[config.mk]
export PLATFORM = ihp-sg13g2
export DESIGN_NAME = paper_processor_core
export DESIGN_NICKNAME = d
export VERILOG_FILES = /design/src/rtl/pp_pkg.sv /design/src/rtl/pp_program_mem.sv /design/src/rtl/paper_processor_core.sv
export SDC_FILE = /design/constraint.sdc
export NUM_CORES = 1
export LEC_CHECK = 0
export CAP_MARGIN = 20
export CORE_MARGIN = 20
export CORE_UTILIZATION = 28
export DETAILED_ROUTE_END_ITERATION = 10
export DONT_BUFFER_PORTS = 1
export MAX_ROUTING_LAYER = Metal4
export SKIP_CTS_REPAIR_TIMING = 1
export SYNTH_ARGS = -nofsm -noshare
export SYNTH_HDL_FRONTEND = slang
export SYNTH_HIERARCHICAL = 1
export SYNTH_SLANG_ARGS = --single-unit
[constraint.sdc]
create_clock -name clock -period 1.1 [get_ports clock]
set_clock_uncertainty 0.05 [all_clocks]
set_input_delay 0.275 -clock clock [delete_from_list [all_inputs] [get_ports clock]]
set_output_delay 0.275 -clock clock [all_outputs]
set_load 0.03 [all_outputs]
[src/rtl/pp_pkg.sv]
// rtl/pp_pkg.sv - shared opcode, state and field-width definitions for the paper processor core
package pp_pkg;

  localparam int OPC_W = 3;

  localparam logic [OPC_W-1:0] OP_INC = 3'b000;
  localparam logic [OPC_W-1:0] OP_JNO = 3'b001;
  localparam logic [OPC_W-1:0] OP_HLT = 3'b010;
  localparam logic [OPC_W-1:0] OP_DEC = 3'b011;
  localparam logic [OPC_W-1:0] OP_JMP = 3'b100;
  localparam logic [OPC_W-1:0] OP_CLR = 3'b101;

  typedef enum logic [1:0] {
    IDLE   = 2'd0,
    FETCH  = 2'd1,
    EXEC   = 2'd2,
    HALTED = 2'd3
  } state_t;

endpackage

[src/rtl/pp_program_mem.sv]
// rtl/pp_program_mem.sv - program store with synchronous write and asynchronous read
module pp_program_mem #(
  parameter int ADDR_W = 2,
  parameter int WORD_W = 5
) (
  input  logic              clock,
  input  logic              we,
  input  logic [ADDR_W-1:0] waddr,
  input  logic [WORD_W-1:0] wdata,
  input  logic [ADDR_W-1:0] raddr,
  output logic [WORD_W-1:0] rdata
);

  logic [WORD_W-1:0] mem [2**ADDR_W];

  // No reset: a loaded program survives a core reset.
  always_ff @(posedge clock) begin
    if (we) mem[waddr] <= wdata;
  end

  assign rdata = mem[raddr];

endmodule

[src/rtl/paper_processor_core.sv]
// rtl/paper_processor_core.sv - two-phase fetch/execute paper processor with fault and watchdog halts
module paper_processor_core
  import pp_pkg::*;
#(
  parameter int DATA_W    = 2,
  parameter int ADDR_W    = 2,
  parameter int MAX_STEPS = 64
) (
  input  logic                           clock,
  input  logic                           reset,
  input  logic                           prog_we,
  input  logic [ADDR_W-1:0]              prog_addr,
  input  logic [OPC_W+ADDR_W-1:0]        prog_data,
  input  logic                           start,
  output logic                           busy,
  output logic                           halted,
  output logic [ADDR_W-1:0]              pc,
  output logic [DATA_W-1:0]              acc,
  output logic                           status,
  output logic [$clog2(MAX_STEPS+1)-1:0] instr_count,
  output logic                           fault,
  output logic                           timeout
);

  localparam int CNT_W   = $clog2(MAX_STEPS+1);
  localparam int INSTR_W = OPC_W + ADDR_W;

  state_t              state;
  logic [INSTR_W-1:0]  ir;
  logic [INSTR_W-1:0]  mem_word;
  logic                mem_we;
  logic [OPC_W-1:0]    opcode;
  logic [ADDR_W-1:0]   operand;
  logic [CNT_W-1:0]    count_next;
  logic                stop_now;
  logic                bad_op;

  // Writes are only honoured while the core is not running a program.
  assign mem_we = prog_we && (state == IDLE || state == HALTED);

  pp_program_mem #(
    .ADDR_W (ADDR_W),
    .WORD_W (INSTR_W)
  ) u_mem (
    .clock (clock),
    .we    (mem_we),
    .waddr (prog_addr),
    .wdata (prog_data),
    .raddr (pc),
    .rdata (mem_word)
  );

  assign opcode     = ir[INSTR_W-1 -: OPC_W];
  assign operand    = ir[ADDR_W-1:0];
  assign count_next = instr_count + CNT_W'(1);
  assign bad_op     = (opcode == 3'b110) || (opcode == 3'b111);
  assign stop_now   = (opcode == OP_HLT) || bad_op;

  always_ff @(posedge clock) begin
    if (reset) begin
      state       <= IDLE;
      ir          <= '0;
      busy        <= 1'b0;
      halted      <= 1'b0;
      pc          <= '0;
      acc         <= '0;
      status      <= 1'b0;
      instr_count <= '0;
      fault       <= 1'b0;
      timeout     <= 1'b0;
    end else begin
      unique case (state)
        IDLE, HALTED: begin
          if (start) begin
            state       <= FETCH;
            busy        <= 1'b1;
            halted      <= 1'b0;
            pc          <= '0;
            acc         <= '0;
            status      <= 1'b0;
            instr_count <= '0;
            fault       <= 1'b0;
            timeout     <= 1'b0;
          end
        end
        FETCH: begin
          ir    <= mem_word;
          state <= EXEC;
        end
        EXEC: begin
          instr_count <= count_next;
          pc          <= pc + ADDR_W'(1);
          case (opcode)
            OP_INC: if (!status) {status, acc} <= {1'b0, acc} + (DATA_W+1)'(1);
            OP_JNO: if (!status) pc <= operand;
            OP_HLT: pc <= pc;
            OP_DEC: begin
              if (!status) begin
                acc    <= acc - DATA_W'(1);
                status <= (acc == '0);
              end
            end
            OP_JMP: pc <= operand;
            OP_CLR: begin
              acc    <= '0;
              status <= 1'b0;
            end
            default: begin
              pc    <= pc;
              fault <= 1'b1;
            end
          endcase
          if (stop_now) begin
            state  <= HALTED;
            busy   <= 1'b0;
            halted <= 1'b1;
          end else if (count_next == CNT_W'(MAX_STEPS)) begin
            state   <= HALTED;
            busy    <= 1'b0;
            halted  <= 1'b1;
            timeout <= 1'b1;
          end else begin
            state <= FETCH;
          end
        end
        default: state <= IDLE;
      endcase
    end
  end

endmodule
## After elaboration in Yosys (flattened, before gate mapping)

Memories as Yosys holds them, arrays and structs flattened. A register that Yosys moved wholly into a read port is not among the register bits.
Index checks and enable logic that the tools add are counted.

- Memories: 1
- Input port bits: 11
- Memory bits (writable): 20
- Bits in registers: 18
- Word-level logic and storage cells: 84

- Multiplexer cells: 32
- Add/sub/neg operators: 4
- Reduce and logical (&&, ||, !) cells: 18
- Equal/unequal tests: 20

Memory list:

| name | words | bits a word | read ports | clocked after Yosys merged registers in | write ports | RTL line | source |
|---|---|---|---|---|---|---|---|
| u_mem.mem | 4 | 5 | 1 | 1 | 1 | pp_program_mem.sv:14 | `logic [WORD_W-1:0] mem [2**ADDR_W];` |

Operators with widths:

| cell | count |
|---|---|
| case mux 2 bit (3 select lines) | 3 |
| two-way mux 2 bit | 7 |
| case mux 7 bit (2 select lines) | 1 |
| equality test 3 bit (second input constant) | 4 |
| two-way mux 1 bit | 12 |
| AND reduction 3 bit | 4 |
| case mux 1 bit (2 select lines) | 5 |
| inequality test 3 bit (second input constant) | 3 |
| inequality test 2 bit (second input constant) | 4 |
| case mux 2 bit (2 select lines) | 2 |
| adder 7 x 1 -> 7 bit (second input constant) | 1 |
| equality test 7 bit (second input constant) | 1 |
| two-way mux 7 bit | 1 |
| equality test 3 x 2 -> 1 bit (second input constant) | 2 |
| OR reduction 6 bit | 1 |
| AND reduction 5 bit | 1 |
| equality test 2 bit (second input constant) | 2 |
| logical NOT 2 bit | 2 |
| inequality test 4 x 1 -> 1 bit (second input constant) | 1 |
| inequality test 4 x 2 -> 1 bit (second input constant) | 1 |
| AND reduction 4 bit | 1 |
| adder 2 x 1 -> 3 bit (second input constant) | 1 |
| equality test 3 x 1 -> 1 bit (second input constant) | 1 |
| logical NOT 3 bit | 1 |
| other kinds (10) | 12 |

## Logic depth before layout (Yosys ltp)

- Word-level depth: 5
- Mapped depth: 6

## By module

The synthesis kept the hierarchy.

Modules (own cells, without submodules):

| module | times used | cells each | area each (µm²) |
|---|---|---|---|
| paper_processor_core | 1 | 161 | 2545.5 |
| pp_program_mem | 1 | 55 | 1636.6 |

## Worst setup path after synthesis

No wires, ideal clock.

- Kind: register to register
- Start point: register state[1]
- End point: memory u_mem.mem[0][0]
- Clock period less this slack: 1.101 ns
- Buffers on the path: 1
- Cell stages (with the launch flop): 7
- Arrival: 0.929 ns
- Slack: -0.001 ns
- Cells stage by stage: dfrbpq_1 -> buf_8 -> xnor2_1 -> and2_1 -> inv_4 -> nor3_2 -> mux2_1

- Longest elaborated chain between the ends: 5
- Elaborated cells on any way between the ends: 6
- Those cells by class: eq/ne: 1; mux: 2; reduce/logical: 3

RTL lines:

| element | RTL line | source |
|---|---|---|
| start: declaration | paper_processor_core.sv:28 | `state_t state;` |
| start signal: assignment | paper_processor_core.sv:61 | `state <= IDLE;` |
| start signal: assignment | paper_processor_core.sv:75 | `state <= FETCH;` |
| start signal: assignment | paper_processor_core.sv:88 | `state <= EXEC;` |
| equality test 2 bit / logical NOT 2 bit (equally long branches) | paper_processor_core.sv:39 | `assign mem_we = prog_we && (state == IDLE \|\| state == HALTED);` |
| logical OR 1 bit * | paper_processor_core.sv:39 |  |
| logical AND 1 bit * | paper_processor_core.sv:39 |  |
| named net mem_we | paper_processor_core.sv:31 | `logic mem_we;` |
| two-way mux 1 bit * | pp_program_mem.sv:18 | `if (we) mem[waddr] <= wdata;` |
| two-way mux 1 bit (implied by the code) * | pp_program_mem.sv:18 |  |
| end: declaration | pp_program_mem.sv:14 |  |

Mark *: on every way through the listed nets, which the timed path passes. The rest lies on a longest branch.

## Final worst setup path

- Start point: register state[0]
- End point: register instr_count[5]

- Longest elaborated chain between the ends: 4
- Elaborated cells on any way between the ends: 8
- Those cells by class: eq/ne: 3; mux: 1; reduce/logical: 4

RTL lines:

| element | RTL line | source |
|---|---|---|
| equality test 2 bit / logical NOT 2 bit (equally long branches) | paper_processor_core.sv:72 | `unique case (state)` |
| OR reduction 2 bit | paper_processor_core.sv:72 |  |
| inequality test 2 bit (no line) / nonzero test 2 bit (equally long branches) | - |  |
| AND reduction 2 bit (no line) | - |  |
| end signal: assignment | paper_processor_core.sv:91 | `instr_count <= count_next;` |
| end: declaration | paper_processor_core.sv:20 | `output logic [$clog2(MAX_STEPS+1)-1:0] instr_count,` |

Parallel ways exist; a longest one is shown, timed or not.
A chain may end at the register's enable or synchronous reset.

==> run_summary.xml <==
<?xml version="1.0" encoding="UTF-8"?>
<metrics>
  <group name="sta">
    <metric name="grt_setup_unrepaired" unit="">yes</metric>
    <metric name="final-hold-violation-count" unit="">0</metric>
    <metric name="layout_min_cycle_time" unit="ps">1060</metric>
    <metric name="worstMarginPinSlew" unit="ps">223</metric>
    <metric name="max_freq" unit="GHz">0.944</metric>
    <metric name="slew_violations" unit="">0</metric>
    <metric name="period_share" unit="">0.963</metric>
    <metric name="timing.final.setup_violations" unit="">0</metric>
    <metric name="finalHoldWorstSlack" unit="ps">38.6</metric>
    <metric name="finalWorstSetupSlack" unit="ps">41.2</metric>
    <metric name="max_fanout_violation_count" unit="">0</metric>
    <metric name="max-slew-margin-rel" unit="">0.911</metric>
  </group>
  <group name="clock_tree">
    <metric name="cts_tree" unit="">done</metric>
    <metric name="clkTransAtPathRegs" unit="ps">50</metric>
    <metric name="cts_num_sinks" unit="">43</metric>
    <metric name="clk-insertion-delay-late" unit="ps">230</metric>
    <metric name="h-tree-depth" unit="">3</metric>
    <metric name="clock_tree.buffer_depth" unit="">2</metric>
    <metric name="cts_inserted_buffers" unit="">9</metric>
    <metric name="cts.root.buffer_cell" unit="">sg13g2_buf_4</metric>
  </group>
  <group name="grt">
    <metric name="grt_pass1_vias" unit="">1734</metric>
    <metric name="track_usage" unit="">0.0508</metric>
    <metric name="initial_antenna_violation_count" unit="">0</metric>
    <metric name="overflow" unit="">0</metric>
    <metric name="grt_start_max_net_pins" unit="">18</metric>
    <metric name="wire_length_of_the_first_global_routing_pass" unit="um">10600</metric>
  </group>
  <group name="floorplan">
    <metric name="core_area" unit="um^2">14300</metric>
    <metric name="die_width" unit="um">162</metric>
    <metric name="num_tap_cells" unit="">0</metric>
    <metric name="top_level_ports" unit="">27</metric>
    <metric name="start_util" unit="">0.293</metric>
    <metric name="chipHeight" unit="um">162</metric>
    <metric name="floorplan.rows" unit="">31</metric>
    <metric name="floorplan.die_area" unit="um^2">26300</metric>
  </group>
  <group name="placement">
    <metric name="dpl.hpwl" unit="um">5240</metric>
    <metric name="place_worst_setup_slack" unit="ps">5.95</metric>
    <metric name="gp_congestion" unit="">0.599</metric>
    <metric name="detailed_place.area" unit="um^2">4620</metric>
    <metric name="place.port_buffers" unit="">0</metric>
  </group>
  <group name="finish">
    <metric name="final.fill_count" unit="">934</metric>
    <metric name="fin_area" unit="um^2">4870</metric>
    <metric name="layout.nets" unit="">308</metric>
    <metric name="drive_above_1_share" unit="">0.133</metric>
    <metric name="area_growth_syn_to_layout" unit="%">16.4</metric>
    <metric name="number_of_antenna_diodes" unit="">0</metric>
    <metric name="utilization" unit="">0.341</metric>
  </group>
  <group name="job">
    <metric name="max_cap_violations" unit="">0</metric>
  </group>
  <group name="critical_path">
    <metric name="worst_setup_path_end_kind" unit="">flop</metric>
    <metric name="worstPathRequired" unit="ps">1140</metric>
    <metric name="crit_arrival" unit="ps">1090</metric>
    <metric name="r2r-start" unit="">state[0]$_SDFFE_PP0P_</metric>
    <metric name="crit_type" unit="">flop to flop</metric>
    <metric name="worst_r2r_endpoint" unit="">instr_count[5]$_SDFFE_PP0P_</metric>
    <metric name="ff2ff_path_depth" unit="">7</metric>
    <metric name="crit_fanout" unit="">4</metric>
    <metric name="r2r_slack" unit="ps">40</metric>
    <metric name="critPathLaunchType" unit="">flop</metric>
  </group>
  <group name="detailed_routing">
    <metric name="detail_route.first_pass.iterations" unit="">4</metric>
    <metric name="drt_first_iter_violations" unit="">96</metric>
    <metric name="routedWlPerCell" unit="um">23.0</metric>
    <metric name="detail_route.drc_violations" unit="">0</metric>
    <metric name="route.antenna.remaining_nets" unit="">0</metric>
    <metric name="viasPerCell" unit="">5.47</metric>
    <metric name="routed-via-count" unit="">1640</metric>
    <metric name="routed_wl" unit="um">6900</metric>
  </group>
  <group name="power">
    <metric name="power" unit="mW">3.56</metric>
    <metric name="cellLeakagePower" unit="nW">608</metric>
    <metric name="ir_drop" unit="mV">9.14</metric>
    <metric name="power_per_cell_area" unit="nW/um^2">732</metric>
  </group>
  <group name="worst_hold_path">
    <metric name="hold_path_end" unit="">ir[3]$_SDFFE_PP0P_</metric>
    <metric name="hold_wc_path_type" unit="">input port to flop</metric>
    <metric name="cells_on_worst_hold_path" unit="">1</metric>
    <metric name="worst_hold_startpoint" unit="">reset</metric>
  </group>
  <group name="synthesis">
    <metric name="ys.warnings.count" unit="">4</metric>
    <metric name="synth-seq-area-share" unit="">0.504</metric>
    <metric name="number_of_register_bits_inferred_by_synthesis" unit="">43</metric>
    <metric name="syn-cell-area" unit="um^2">4180</metric>
    <metric name="syn_inst" unit="">216</metric>
    <metric name="post_synth.cell_area_avg" unit="um^2">19.4</metric>
    <metric name="synth_top_flop_cell" unit="">sg13g2_dfrbpq_1</metric>
    <metric name="netlist-cell-type-count" unit="">35</metric>
  </group>
  <group name="outcome">
    <metric name="run_status" unit="">finished, final reports clean</metric>
  </group>
</metrics>
## critical path: stages (launching register included)
cell	delay, ps
sg13g2_dfrbpq_2	200
sg13g2_buf_8	80
sg13g2_nor2b_2	50
sg13g2_o21ai_1	110
sg13g2_buf_1	100
sg13g2_buf_1	70
sg13g2_or3_1	130
sg13g2_a221oi_1	130
## metal layers
| metal | vias to the layer above | track usage | wire, um |
|---|---|---|---|
| Metal4 | 0 | 0 | 78 |
| Metal1 | 912 | - | - |
| Metal5 | - | - | 0 |
| Metal2 | 709 | 0.0827 | 3490 |
| Metal3 | 19 | 0.0653 | 3340 |
## power by group
part	internal, mW	switching [mW]
logic	0.241	0.168
clock network	0.314	0.364
registers	2.39	0.0849
## kinds of logic (layout without fill, tap and decap cells)
kind of cell | after synthesis | in the layout | synth area share
AND/OR/NAND/NOR | 76 | 76 | 0.173
flip-flops | 43 | 43 | 0.504
AO/OA/AOI/OAI | 40 | 40 | 0.0976
multiplexers | 30 | 30 | 0.154
buffers and inverters | 22 | 65 | 0.0577
XOR/XNOR | 3 | 3 | 0.0104
other | 2 | 43 | 0.00347
## area by class of cell
type / instances / area (um^2) / share of cell area
inverter: 11 / 67.1 / 0.0138
timing repair buffer: 40 / 385 / 0.0790
clock buffer: 9 / 131 / 0.0268
tie: 43 / 312 / 0.0641
multi-input combinational: 149 / 1830 / 0.377
clock inverter: 5 / 27.2 / 0.00559
sequential: 43 / 2110 / 0.434
## cell usage after synthesis (5+ instances only)
| cell | number | area [um^2] |
|---|---|---|
| sg13g2_mux2_1 | 25 | 454 |
| sg13g2_nand2b_1 | 5 | 45.4 |
| sg13g2_inv_1 | 9 | 49.0 |
| sg13g2_o21ai_1 | 12 | 109 |
| sg13g2_nor2_1 | 8 | 58.1 |
| sg13g2_dfrbpq_1 | 43 | 2110 |
| sg13g2_a21oi_1 | 17 | 154 |
| sg13g2_nor2b_1 | 9 | 81.6 |
| sg13g2_mux4_1 | 5 | 191 |
| sg13g2_nand2_1 | 21 | 152 |
| sg13g2_a221oi_1 | 5 | 72.6 |
| sg13g2_buf_8 | 5 | 118 |
## placed cells by master, fill, tap and decap left out, types with 3 or more instances in the layout
cell type / count
sg13g2_a21o_1: 4
sg13g2_a21oi_1: 17
sg13g2_a221oi_1: 5
sg13g2_and2_1: 3
sg13g2_buf_1: 28
sg13g2_buf_2: 7
sg13g2_buf_4: 9
sg13g2_buf_8: 5
sg13g2_dfrbpq_1: 40
sg13g2_dfrbpq_2: 3
sg13g2_inv_1: 14
sg13g2_mux2_1: 25
sg13g2_mux4_1: 5
sg13g2_nand2_1: 20
sg13g2_nand2b_1: 5
sg13g2_nand3_1: 4
sg13g2_nand3b_1: 3
sg13g2_nor2_1: 8
sg13g2_nor2b_1: 9
sg13g2_nor2b_2: 4
sg13g2_nor3_2: 5
sg13g2_o21ai_1: 12
sg13g2_or3_1: 4
sg13g2_tiehi: 43
## registers in the layout (all words and copies together), names as in the netlist, 2 cells and up
register / count
pc: 2
acc: 2
ir: 5
instr_count: 7
state: 2
u_mem/mem: 20
## worst max path at each step
stage,slack (ps),cells past startpoint,start,end
after global placement,10,5,start,pc[1]$_SDFFE_PP0P_
after CTS,-20,1,pc[1]$_SDFFE_PP0P_,pc[1]
after detailed placement,6,6,start,status$_SDFFE_PP0P_
final,40,7,state[0]$_SDFFE_PP0P_,instr_count[5]$_SDFFE_PP0P_
after global routing,-40,7,state[0]$_SDFFE_PP0P_,instr_count[5]$_SDFFE_PP0P_
after floorplan,20,6,state[1]$_SDFFE_PP0P_,u_mem/mem[0][0]$_DFFE_PP_
## per-stage QoR
step | setup TNS, ps | cells
3_5_place_dp | 0 | 280
2_1_floorplan | 0 | 257
4_1_cts | -24.5 | 294
5_1_grt | -157 | 300
3_3_place_gp | 0 | 280
6_report | 0 | 300
(Power assumes the default switching activity.)
